===== config.mk =====
export PLATFORM = asap7
export DESIGN_NAME = foo_pipeline_arbiter_flat
export DESIGN_NICKNAME = d
export VERILOG_FILES = /design/src/rtl/foo_pipeline_arbiter_if.sv /design/src/rtl/foo_pipeline_arbiter.sv /design/src/flat_wrapper.sv
export SDC_FILE = /design/constraint.sdc
export NUM_CORES = 1
export LEC_CHECK = 0
export ABC_AREA = 1
export BUFFER_PORTS_ARGS = -buffer_cell BUFx2_ASAP7_75t_R
export CAP_MARGIN = 20
export CORE_UTILIZATION = 50
export CORNER = WC
export CTS_BUF_LIST = BUFx2_ASAP7_75t_R BUFx4_ASAP7_75t_R BUFx8_ASAP7_75t_R
export DETAILED_ROUTE_END_ITERATION = 6
export GPL_TIMING_DRIVEN = 0
export PLACE_DENSITY_LB_ADDON = 0.3
export SYNTH_ARGS = -nofsm -noshare
export SYNTH_HDL_FRONTEND = slang
export SYNTH_SLANG_ARGS = --single-unit
export TNS_END_PERCENT = 1

===== constraint.sdc =====
# times in ps, capacitances in fF
create_clock -name clk -period 1020 [get_ports clk]
set_input_delay 51 -clock clk [delete_from_list [all_inputs] [get_ports clk]]
set_output_delay 51 -clock clk [all_outputs]
set_load 0.5 [all_outputs]

===== src/rtl/foo_pipeline_arbiter_if.sv =====
// Requester-side bus of foo_pipeline_arbiter: per-requester request handshake plus broadcast result.
// master = requester side, slave = arbiter side.
interface foo_pipeline_arbiter_if #(
    parameter int unsigned NUM_REQ = 4,
    parameter int unsigned DATA_W  = 32
);
    logic [NUM_REQ-1:0]        req_valid;
    logic [NUM_REQ-1:0]        req_ready;
    logic [NUM_REQ*DATA_W-1:0] req_data;
    logic [NUM_REQ-1:0]        resp_valid;
    logic [DATA_W-1:0]         resp_data;

    modport master (
        output req_valid,
        output req_data,
        input  req_ready,
        input  resp_valid,
        input  resp_data
    );

    modport slave (
        input  req_valid,
        input  req_data,
        output req_ready,
        output resp_valid,
        output resp_data
    );
endinterface


===== src/rtl/foo_pipeline_arbiter.sv =====
// Round-robin sharing of one no-stall foo pipeline between NUM_REQ requesters, with tag tracking and drain FSM.
// Optional per-requester grant counters when FOO_PIPELINE_ARBITER_STATS_EN is defined.
module foo_pipeline_arbiter #(
    parameter int unsigned NUM_REQ  = 4,
    parameter int unsigned DATA_W   = 32,
    parameter int unsigned PIPE_LAT = 1
) (
    input  logic                     clk,
    input  logic                     rst,
    input  logic                     enable_i,
    foo_pipeline_arbiter_if.slave    req_if,
    output logic [DATA_W-1:0]        pipe_x_o,
    output logic                     pipe_input_valid_o,
    input  logic [DATA_W-1:0]        pipe_out_i,
    input  logic                     pipe_output_valid_i,
    output logic                     busy_o,
    output logic                     tag_err_o
`ifdef FOO_PIPELINE_ARBITER_STATS_EN
    ,
    output logic [NUM_REQ*16-1:0]    grant_count_o
`endif
);
    localparam int unsigned ID_W  = $clog2(NUM_REQ);
    localparam int unsigned CNT_W = $clog2(PIPE_LAT + 1);

    localparam logic [1:0] IDLE  = 2'd0;
    localparam logic [1:0] RUN   = 2'd1;
    localparam logic [1:0] DRAIN = 2'd2;

    typedef struct packed {
        logic            vld;
        logic [ID_W-1:0] id;
    } tag_t;

    logic [1:0]                state_q, state_d;
    logic [ID_W-1:0]           ptr_q, ptr_d;
    tag_t [PIPE_LAT-1:0]       tag_q, tag_d;
    logic [CNT_W-1:0]          inflight_q, inflight_d;
    logic                      tag_err_q, tag_err_d;

    logic                      found;
    logic [ID_W-1:0]           gnt_id;
    logic                      transfer;
    int unsigned               idx;
    tag_t                      exit_tag;
    logic                      resp_fire;
    logic [NUM_REQ-1:0]        req_ready;

    // Round-robin search starting at ptr_q, wrapping modulo NUM_REQ.
    always_comb begin
        found  = 1'b0;
        gnt_id = '0;
        idx    = 0;
        for (int unsigned k = 0; k < NUM_REQ; k++) begin
            idx = 32'(ptr_q) + k;
            if (idx >= NUM_REQ) begin
                idx = idx - NUM_REQ;
            end
            if (!found && req_if.req_valid[ID_W'(idx)]) begin
                found  = 1'b1;
                gnt_id = ID_W'(idx);
            end
        end
    end

    assign transfer  = (state_q == RUN) && found;
    assign req_ready = transfer ? (NUM_REQ'(1) << gnt_id) : '0;
    assign req_if.req_ready = req_ready;

    assign pipe_input_valid_o = transfer;
    assign pipe_x_o           = transfer ? req_if.req_data[gnt_id*DATA_W +: DATA_W] : '0;

    // Results are steered by the tag that left the pipe alongside them.
    assign exit_tag  = tag_q[PIPE_LAT-1];
    assign resp_fire = exit_tag.vld && pipe_output_valid_i;
    assign req_if.resp_valid = resp_fire ? (NUM_REQ'(1) << exit_tag.id) : '0;
    assign req_if.resp_data  = resp_fire ? pipe_out_i : '0;

    assign busy_o    = (state_q != IDLE);
    assign tag_err_o = tag_err_q;

    always_comb begin
        ptr_d      = ptr_q;
        tag_d      = tag_q;
        inflight_d = inflight_q;
        tag_err_d  = tag_err_q | (exit_tag.vld != pipe_output_valid_i);
        if (transfer) begin
            ptr_d = (gnt_id == ID_W'(NUM_REQ - 1)) ? '0 : gnt_id + ID_W'(1);
        end
        tag_d[0].vld = transfer;
        tag_d[0].id  = gnt_id;
        for (int unsigned i = 1; i < PIPE_LAT; i++) begin
            tag_d[i] = tag_q[i-1];
        end
        if (transfer && !exit_tag.vld) begin
            inflight_d = inflight_q + CNT_W'(1);
        end else if (!transfer && exit_tag.vld) begin
            inflight_d = inflight_q - CNT_W'(1);
        end
    end

    // A grant issued in the cycle enable drops still counts as in flight.
    always_comb begin
        state_d = state_q;
        case (state_q)
            IDLE: begin
                if (enable_i) begin
                    state_d = RUN;
                end
            end
            RUN: begin
                if (!enable_i) begin
                    state_d = ((inflight_q != '0) || transfer) ? DRAIN : IDLE;
                end
            end
            DRAIN: begin
                if (inflight_q == '0) begin
                    state_d = IDLE;
                end
            end
            default: state_d = IDLE;
        endcase
    end

    always_ff @(posedge clk or posedge rst) begin
        if (rst) begin
            state_q    <= IDLE;
            ptr_q      <= '0;
            tag_q      <= '0;
            inflight_q <= '0;
            tag_err_q  <= 1'b0;
        end else begin
            state_q    <= state_d;
            ptr_q      <= ptr_d;
            tag_q      <= tag_d;
            inflight_q <= inflight_d;
            tag_err_q  <= tag_err_d;
        end
    end

    ap_no_overflow: assert property (@(posedge clk) disable iff (rst)
        !(transfer && !exit_tag.vld && (inflight_q == CNT_W'(PIPE_LAT))));
    ap_no_underflow: assert property (@(posedge clk) disable iff (rst)
        !(exit_tag.vld && !transfer && (inflight_q == '0)));

`ifdef FOO_PIPELINE_ARBITER_STATS_EN
    logic [NUM_REQ-1:0][15:0] gcnt_q, gcnt_d;

    // Saturating per-requester grant counters.
    always_comb begin
        gcnt_d = gcnt_q;
        for (int unsigned i = 0; i < NUM_REQ; i++) begin
            if (req_ready[i] && req_if.req_valid[i] && (gcnt_q[i] != 16'hFFFF)) begin
                gcnt_d[i] = gcnt_q[i] + 16'd1;
            end
        end
    end

    always_ff @(posedge clk or posedge rst) begin
        if (rst) begin
            gcnt_q <= '0;
        end else begin
            gcnt_q <= gcnt_d;
        end
    end

    assign grant_count_o = gcnt_q;
`endif

endmodule


===== src/flat_wrapper.sv =====
// flat-port wrapper written by rule: the top's interface ports become plain ports
module foo_pipeline_arbiter_flat 
#(
    parameter int unsigned NUM_REQ  = 4,
    parameter int unsigned DATA_W   = 32,
    parameter int unsigned PIPE_LAT = 1
)
  (clk, rst, enable_i, pipe_x_o, pipe_input_valid_o, pipe_out_i, pipe_output_valid_i, busy_o, tag_err_o, req_if_req_valid, req_if_req_data, req_if_req_ready, req_if_resp_valid, req_if_resp_data);
  foo_pipeline_arbiter_if #(.NUM_REQ(NUM_REQ), .DATA_W(DATA_W)) req_if_i ();
  input  logic clk;
  input  logic rst;
  input  logic enable_i;
  output logic [DATA_W-1:0] pipe_x_o;
  output logic pipe_input_valid_o;
  input  logic [DATA_W-1:0] pipe_out_i;
  input  logic pipe_output_valid_i;
  output logic busy_o;
  output logic tag_err_o;
  input wire logic [$bits(req_if_i.req_valid)-1:0] req_if_req_valid;
  input wire logic [$bits(req_if_i.req_data)-1:0] req_if_req_data;
  output wire logic [$bits(req_if_i.req_ready)-1:0] req_if_req_ready;
  output wire logic [$bits(req_if_i.resp_valid)-1:0] req_if_resp_valid;
  output wire logic [$bits(req_if_i.resp_data)-1:0] req_if_resp_data;
  assign req_if_i.req_valid = req_if_req_valid;
  assign req_if_i.req_data = req_if_req_data;
  assign req_if_req_ready = req_if_i.req_ready;
  assign req_if_resp_valid = req_if_i.resp_valid;
  assign req_if_resp_data = req_if_i.resp_data;
  foo_pipeline_arbiter #(.NUM_REQ(NUM_REQ), .DATA_W(DATA_W), .PIPE_LAT(PIPE_LAT)) u_core (.clk(clk), .rst(rst), .enable_i(enable_i), .req_if(req_if_i), .pipe_x_o(pipe_x_o), .pipe_input_valid_o(pipe_input_valid_o), .pipe_out_i(pipe_out_i), .pipe_output_valid_i(pipe_output_valid_i), .busy_o(busy_o), .tag_err_o(tag_err_o));
endmodule

==> results of run 1 <==
## worst min path at each step
stage,start,endpoint,cells after the start
after floorplan,rst,u_core.exit_tag[0]$_DFF_PP0_,1
after global placement,u_core.tag_err_o$_DFF_PP0_,u_core.tag_err_o$_DFF_PP0_,1
after detailed placement,u_core.tag_err_o$_DFF_PP0_,u_core.tag_err_o$_DFF_PP0_,1
after CTS,rst,u_core.state_q[0]$_DFFE_PP0P_,2
after global routing,rst,u_core.state_q[0]$_DFFE_PP0P_,2
final,rst,u_core.state_q[0]$_DFFE_PP0P_,2
## metrics by stage
step / area [um^2] / hold slack [ps] / std cells / utilization (%)
detailed placement: 70.5 / 80.8 / 866 / 72.6
floorplan: 50.8 / 52.5 / 552 / -
global route: 70.8 / 17.2 / 870 / 72.9
global placement: 70.5 / 80.2 / 866 / 72.6
finish: 70.8 / 15.3 / 870 / 72.9
CTS: 70.8 / 16.5 / 870 / 72.9
## layout make-up
type / count / area [um^2] / area share [%]
flip-flops and latches: 9 / 3.41 / 4.82
repair buffers: 242 / 17.6 / 24.9
well taps: 72 / 2.10 / 2.97
clock buffers: 4 / 0.292 / 0.412
plain buffers: 40 / 4.43 / 6.26
inverters: 153 / 6.75 / 9.54
tie cells: 9 / 0.394 / 0.556
multi-input cells: 341 / 35.8 / 50.5
## cell families (layout without fill, tap and decap cells)
group / Yosys count / after routing / synth area share [%]
flops: 9 / 9 / 6.77
buf+inv: 193 / 439 / 22.2
other cells: 1 / 9 / 0.0868
simple gates: 159 / 159 / 28.4
compound gates: 178 / 178 / 41.2
xor+xnor: 4 / 4 / 1.27
## Yosys cell counts, drive strengths merged
| cell type | number |
|---|---|
| NAND2 | 27 |
| TIEHI | 1 |
| OAI21 | 75 |
| AOI21 | 102 |
| XOR2 | 2 |
| NOR2 | 86 |
| OR3 | 3 |
| AOI22 | 1 |
| AND2 | 6 |
| INV | 153 |
| NOR3 | 1 |
| XNOR2 | 2 |
| DFFASRHQN | 9 |
| BUF | 40 |
| AND3 | 36 |
## per-layer routing
metal  track usage (%)  vias to the layer above  wire, um
M1                   -                     2155         -
M2                25.2                     2599       511
M3                22.2                      378       609
M4                5.67                       86       208
M5                4.21                        0        91
M6                   0                        0         0
M7                   0                        -         0
## state kept, by name (all words and copies together), names as in the netlist
register,flops
u_core.inflight_q,1
u_core.state_q,2
u_core.exit_tag,3
u_core.ptr_q,2
u_core.tag_err_o,1
## critical path, stage by stage (launching register included)
cell and delay [ps]:
DFFASRHQNx1 95, BUFx6f 42, BUFx12f 34, NOR2x1 22, NOR2x1 26, NAND2x2 28
OAI21x1 26, NAND2x1 29, BUFx3 52, BUFx2 75, AOI21x1 34, OAI21x1 26
AOI21x1 18, BUFx2 35
==> metrics.txt, run 1 <==
# TYPE chip_impl_metric gauge
chip_impl_metric{name="synthesis_stage_register_bit_count",unit=""} 9
chip_impl_metric{name="vias",unit=""} 5218
chip_impl_info{name="crit_path_end",value="pipe_x_o[25]"} 1
chip_impl_metric{name="setup.reg_to_reg.worst_slack",unit="ps"} 509
chip_impl_info{name="worst_setup_startpoint",value="u_core.ptr_q[0]$_DFFE_PP0P_"} 1
chip_impl_metric{name="synth.distinct_cells",unit=""} 24
chip_impl_metric{name="final_min_period_over_clock_period",unit="%"} 64.6
chip_impl_metric{name="route.antenna.remaining_nets",unit=""} 0
chip_impl_metric{name="grt_pass1_wl",unit="um"} 2310
chip_impl_metric{name="cts_resized",unit=""} 0
chip_impl_metric{name="synthDominantCellAreaShare",unit="%"} 23.6
chip_impl_info{name="min-delay-path-class",value="input port to asynchronous set/reset pin"} 1
chip_impl_info{name="setup.worst_path.start_class",value="register"} 1
chip_impl_info{name="cts_root_buffer",value="BUFx2"} 1
chip_impl_info{name="grt_setup_unrepaired",value="false"} 1
chip_impl_metric{name="design.portCount",unit=""} 243
chip_impl_metric{name="yosys_warnings",unit=""} 1
chip_impl_metric{name="overflow",unit=""} 0
chip_impl_metric{name="post_synth.cell_area_avg",unit="um^2"} 0.0927
chip_impl_metric{name="wl",unit="um"} 1420
chip_impl_info{name="critPathCaptureType",value="output pin"} 1
chip_impl_metric{name="dpl.hpwl",unit="um"} 1250
chip_impl_info{name="yosysTopAreaCell",value="AOI21x1"} 1
chip_impl_metric{name="areaGrowthSynthToFinish",unit="%"} 40.4
chip_impl_metric{name="numClockSinks",unit=""} 9
chip_impl_metric{name="data_required_time_at_the_worst_endpoint",unit="ps"} 969
chip_impl_metric{name="final_layout_size_suffix_gt1_share",unit="%"} 38.0
chip_impl_metric{name="initialDrtViolationCount",unit=""} 38
chip_impl_metric{name="worst-r2r-cell-count",unit=""} 13
chip_impl_metric{name="dp_slack",unit="ps"} 432
chip_impl_metric{name="final.setup_skew",unit="ps"} 3.70
chip_impl_metric{name="grt_max_degree",unit=""} 11
chip_impl_metric{name="die_x",unit="um"} 12.0
chip_impl_metric{name="drc",unit=""} 0
chip_impl_metric{name="worst-path-max-fanout",unit=""} 10
chip_impl_metric{name="max_freq",unit="MHz"} 1520
chip_impl_metric{name="starting_utilization_of_the_core_area",unit="%"} 51.9
chip_impl_metric{name="coreArea",unit="um^2"} 97.1
chip_impl_metric{name="worst_ep_arrival_time",unit="ps"} 608
chip_impl_metric{name="nFillCells",unit=""} 572
chip_impl_metric{name="number_of_hold_slack_violations_in_the_final_timing_report",unit=""} 0
chip_impl_metric{name="worstSkewPairLatency",unit="ps"} 57
chip_impl_metric{name="setup-tns-final",unit="ps"} 0
chip_impl_metric{name="num_rows",unit=""} 36
chip_impl_info{name="run_status",value="finished, final reports clean"} 1
chip_impl_metric{name="first_pass_iters",unit=""} 2
chip_impl_metric{name="die_area",unit="um^2"} 145
chip_impl_metric{name="buffer_ports.inserted",unit=""} 242
chip_impl_metric{name="holdBufCountCts",unit=""} 0
chip_impl_metric{name="globalRouteTotalUtil",unit="%"} 11.7
chip_impl_metric{name="maxCapViolCount",unit=""} 0
chip_impl_metric{name="fin_ws",unit="ps"} 361
chip_impl_info{name="most_frequent_cells_in_the_layout",value="266 x BUFx2, 151 x INVx1, 102 x AOI21x1, 85 x NOR2x1, 75 x OAI21x1"} 1
chip_impl_info{name="mostFrequentLayoutCell",value="BUFx2"} 1
chip_impl_info{name="cts_tree",value="built"} 1
chip_impl_metric{name="detail_route.vias_per_cell",unit=""} 6.00
chip_impl_metric{name="final_net_count",unit=""} 967
chip_impl_metric{name="synth.cell_area",unit="um^2"} 50.4
chip_impl_metric{name="timing.max_slew.rel_slack",unit="%"} 64.3
chip_impl_metric{name="antenna_cells",unit=""} 0
chip_impl_metric{name="cts.htree.levels",unit=""} 1
chip_impl_metric{name="gp_congestion",unit=""} 0.562
chip_impl_metric{name="die_height",unit="um"} 12.0
chip_impl_metric{name="finalSetupViolations",unit=""} 0
chip_impl_metric{name="post-cts-setup-buffers",unit=""} 0
chip_impl_metric{name="cts_buffers",unit=""} 3
chip_impl_info{name="synth.area.top_cells",value="AOI21x1 24%, OAI21x1 17%, NOR2x1 15%, INVx1 13%, DFFASRHQNx1 6.8%"} 1
chip_impl_metric{name="worst_pin_slew",unit="ps"} 114
chip_impl_metric{name="ctsLongestPathBuffers",unit=""} 2
chip_impl_metric{name="synth.yosys.seq_area_share",unit="%"} 6.77
chip_impl_info{name="critical_path.reg2reg.endpoint",value="u_core.ptr_q[1]$_DFFE_PP0P_"} 1
chip_impl_info{name="worst-setup-path-type",value="register to output pin"} 1
chip_impl_metric{name="syn-instance-count",unit=""} 544
chip_impl_metric{name="drt-wirelength-per-cell",unit="um"} 1.63
chip_impl_info{name="r2r_start",value="u_core.ptr_q[0]$_DFFE_PP0P_"} 1
chip_impl_metric{name="cts.reportedPaths.clkPinSlew",unit="ps"} 28
chip_impl_metric{name="drv_slew",unit=""} 0
chip_impl_metric{name="grt_pass1_vias",unit=""} 5218
chip_impl_metric{name="min_period",unit="ps"} 659
Power of run 1 is left out: the tool's default activity adds up to more than one toggle a clock period on the data nets, which glitch-free logic cannot reach.
==> run 2: changes to the inputs <==
Settings changed: ABC_AREA 1 to 0, CORE_UTILIZATION 50 to 36.
Clock period 1020 ps to 530 ps, I/O delays scaled along.
==> metrics.txt, run 2 <==
# TYPE chip_impl_metric gauge
chip_impl_metric{name="initialDrtViolationCount",unit=""} 88
chip_impl_metric{name="synthDominantCellAreaShare",unit="%"} 23.6
chip_impl_metric{name="drt-wirelength-per-cell",unit="um"} 2.03
chip_impl_info{name="cpMaxStageDelayCell",value="DFFASRHQNx1"} 1
chip_impl_info{name="yosys_most_used_dff",value="DFFASRHQNx1"} 1
chip_impl_metric{name="max_freq",unit="MHz"} 1950
chip_impl_metric{name="cts.htree.levels",unit=""} 1
chip_impl_info{name="run_status",value="finished, final reports clean"} 1
chip_impl_metric{name="worstSkewPairLatency",unit="ps"} 57
chip_impl_metric{name="synthArstFlopShare",unit="%"} 100
chip_impl_info{name="min-delay-path-class",value="input port to register"} 1
chip_impl_metric{name="final.setup_skew",unit="ps"} 2.81
chip_impl_info{name="worst-setup-path-type",value="register to output pin"} 1
chip_impl_metric{name="cp.buffers_inverters",unit=""} 3
chip_impl_metric{name="design.portCount",unit=""} 243
chip_impl_metric{name="route.layer.m2.wl",unit="um"} 388
chip_impl_metric{name="route.antenna.remaining_nets",unit=""} 0
chip_impl_info{name="critPathCaptureType",value="output pin"} 1
chip_impl_metric{name="dp_slack",unit="ps"} 59.2
chip_impl_metric{name="gp_congestion",unit=""} 0.592
chip_impl_info{name="worstPathCellList",value="NAND2x1 > OA211x2 > BUFx3 > BUFx3 > OA211x2 > AO21x1 > AO22x2 > BUFx2"} 1
chip_impl_metric{name="yosys_warnings",unit=""} 1
chip_impl_metric{name="starting_utilization_of_the_core_area",unit="%"} 37.6
chip_impl_info{name="cts_root_buffer",value="BUFx2"} 1
chip_impl_info{name="mostFrequentLayoutCell",value="BUFx2"} 1
chip_impl_metric{name="detail_route.vias_per_cell",unit=""} 6.79
chip_impl_metric{name="syn-instance-count",unit=""} 293
chip_impl_metric{name="m3RoutedLength",unit="um"} 518
chip_impl_metric{name="timing.max_slew.rel_slack",unit="%"} 63.4
chip_impl_metric{name="worst-path-max-fanout",unit=""} 10
chip_impl_metric{name="finalSetupViolations",unit=""} 0
chip_impl_metric{name="ctsLongestPathBuffers",unit=""} 2
chip_impl_metric{name="grt_max_degree",unit=""} 11
chip_impl_metric{name="cts_buffers",unit=""} 3
chip_impl_metric{name="final_min_period_over_clock_period",unit="%"} 96.7
chip_impl_metric{name="dpl.hpwl",unit="um"} 1070
chip_impl_metric{name="postLayoutCellArea",unit="um^2"} 53.2
chip_impl_metric{name="worst_pin_slew",unit="ps"} 117
chip_impl_metric{name="final_layout_size_suffix_gt1_share",unit="%"} 73.3
chip_impl_metric{name="grt_pass1_vias",unit=""} 4109
chip_impl_metric{name="synthesis_stage_register_bit_count",unit=""} 9
chip_impl_metric{name="overflow",unit=""} 0
chip_impl_metric{name="final_net_count",unit=""} 720
chip_impl_info{name="setup.worst_path.start_class",value="register"} 1
chip_impl_metric{name="cts_resized",unit=""} 0
chip_impl_metric{name="p_leak",unit="nW"} 800
chip_impl_metric{name="vias",unit=""} 4204
chip_impl_metric{name="post_synth.cell_area_avg",unit="um^2"} 0.111
chip_impl_metric{name="pwr_density_cell",unit="nW/um^2"} 1370
chip_impl_metric{name="drc",unit=""} 0
chip_impl_metric{name="vdd_drop_max",unit="uV"} 587
chip_impl_metric{name="fin_ws",unit="ps"} 17.6
chip_impl_info{name="cts_tree",value="built"} 1
chip_impl_metric{name="drv_slew",unit=""} 0
chip_impl_metric{name="min_period",unit="ps"} 512
chip_impl_metric{name="largest_register_ff_count",unit=""} 3
chip_impl_metric{name="buffer_ports.inserted",unit=""} 241
chip_impl_info{name="most_frequent_cells_in_the_layout",value="277 x BUFx2, 66 x OA211x2, 66 x AO21x1, 40 x AND3x1, 32 x AO22x2"} 1
chip_impl_metric{name="worst_ep_arrival_time",unit="ps"} 486
chip_impl_info{name="yosysTopAreaCell",value="OA211x2"} 1
chip_impl_info{name="synth.area.top_cells",value="OA211x2 24%, AO21x1 18%, AO22x2 14%, AND3x1 11%, DFFASRHQNx1 10%"} 1
chip_impl_metric{name="numClockSinks",unit=""} 9
chip_impl_info{name="path_delay_family",value="compound AO/OA/AOI/OAI gates"} 1
chip_impl_metric{name="grt_pass1_wl",unit="um"} 1940
chip_impl_metric{name="detailed_place.area",unit="um^2"} 52.5
chip_impl_metric{name="synth.distinct_cells",unit=""} 26
chip_impl_metric{name="cts.reportedPaths.clkPinSlew",unit="ps"} 27
chip_impl_info{name="synth_top_cells_by_count",value="66 x AO21x1, 66 x OA211x2, 40 x AND3x1"} 1
chip_impl_metric{name="coreArea",unit="um^2"} 86.8
chip_impl_metric{name="areaGrowthSynthToFinish",unit="%"} 63.0
chip_impl_metric{name="globalRouteTotalUtil",unit="%"} 10.9
chip_impl_metric{name="antenna_cells",unit=""} 0
chip_impl_metric{name="synth.cell_area",unit="um^2"} 32.6
chip_impl_metric{name="maxCapViolCount",unit=""} 0
chip_impl_metric{name="wl_m4",unit="um"} 210
chip_impl_metric{name="die_area",unit="um^2"} 133
chip_impl_metric{name="setup-tns-final",unit="ps"} 0
chip_impl_metric{name="number_of_hold_slack_violations_in_the_final_timing_report",unit=""} 0
chip_impl_info{name="grt_setup_unrepaired",value="false"} 1
chip_impl_metric{name="data_required_time_at_the_worst_endpoint",unit="ps"} 503
chip_impl_metric{name="die_height",unit="um"} 11.5
chip_impl_metric{name="timing.critical_path.slowest_cell_delay",unit="ps"} 106
chip_impl_metric{name="wl",unit="um"} 1250
chip_impl_metric{name="synth.yosys.seq_area_share",unit="%"} 10.5
chip_impl_metric{name="num_rows",unit=""} 34
chip_impl_metric{name="first_pass_iters",unit=""} 3
chip_impl_metric{name="die_x",unit="um"} 11.5
run 2: power by group:
part | switching, mW | internal (mW) | total [mW]
sequential | 0.000200 | 0.0125 | 0.0128
combinational | 0.0177 | 0.0303 | 0.0487
clock | 0.00547 | 0.00592 | 0.0114
total | 0.0233 | 0.0488 | 0.0729
run 2: layout make-up:
type	count	area [um^2]
timing repair buffer	246	17.9
fill	541	33.5
multi-input combinational	229	24.7
sequential	9	3.41
tie	9	0.394
clock buffer	4	0.292
tap	68	1.98
inverter	13	0.642
buffer	41	3.83
run 2: what timing repair did:
action,4_1_cts,5_1_grt
endpoints found under the setup margin,32,32
hold buffers,2,0
setup buffers,1,2
hold endpoints to repair,10,0
gates cloned,0,0
run 2: worst paths after layout:
path	startpoint	endpoint	slack, ps	depth (start not counted)
max in group asynchronous	rst	u_core.state_q[0]$_DFFE_PP0P_	480	3
worst max-delay path	u_core.ptr_q[0]$_DFFE_PP0P_	pipe_x_o[10]	18	8
worst max register to register	u_core.ptr_q[0]$_DFFE_PP0P_	u_core.ptr_q[0]$_DFFE_PP0P_	135	6
worst min-delay path	enable_i	u_core.state_q[1]$_DFFE_PP0P_	7	3
min in group asynchronous	rst	u_core.exit_tag[0]$_DFF_PP0_	19	3
worst min register to register	u_core.tag_err_o$_DFF_PP0_	u_core.tag_err_o$_DFF_PP0_	80	1
run 2: cell families (layout without fill, tap and decap cells):
logic type      after synthesis  count (layout)  synth area share, %
flops                         9               9                 10.5
simple gates                 54              54                 15.5
other cells                   1               9                0.134
xor+xnor                      4               4                 1.97
buf+inv                      54             304                 13.7
compound gates              171             171                 58.3
run 2: worst min-delay path, cell delays in order:
cell and delay (ps):
BUFx2 19, BUFx2 28, OAI22x1 14
run 2: per-stage QoR:
step	cells	total power, mW	utilization (%)	hold WS [ps]
finish	619	0.0729	61.3	6.75
global route	619	0.0759	61.3	6.81
CTS	617	0.0729	61.2	6.52
detailed placement	610	0.0614	60.6	49.0
global placement	610	0.0607	60.6	48.5
floorplan	301	0.0421	-	16.7
run 2: layer usage:
layer | GRT usage, % | share of wire (%) | vias up
M1 | - | - | 1644
M2 | 22.7 | 31 | 2057
M3 | 19.6 | 41 | 374
M4 | 5.14 | 17 | 129
M5 | 6.52 | 11 | 0
M6 | 0 | 0 | 0
M7 | 0 | 0 | -
No activity file was read; power rests on OpenSTA's default activity.
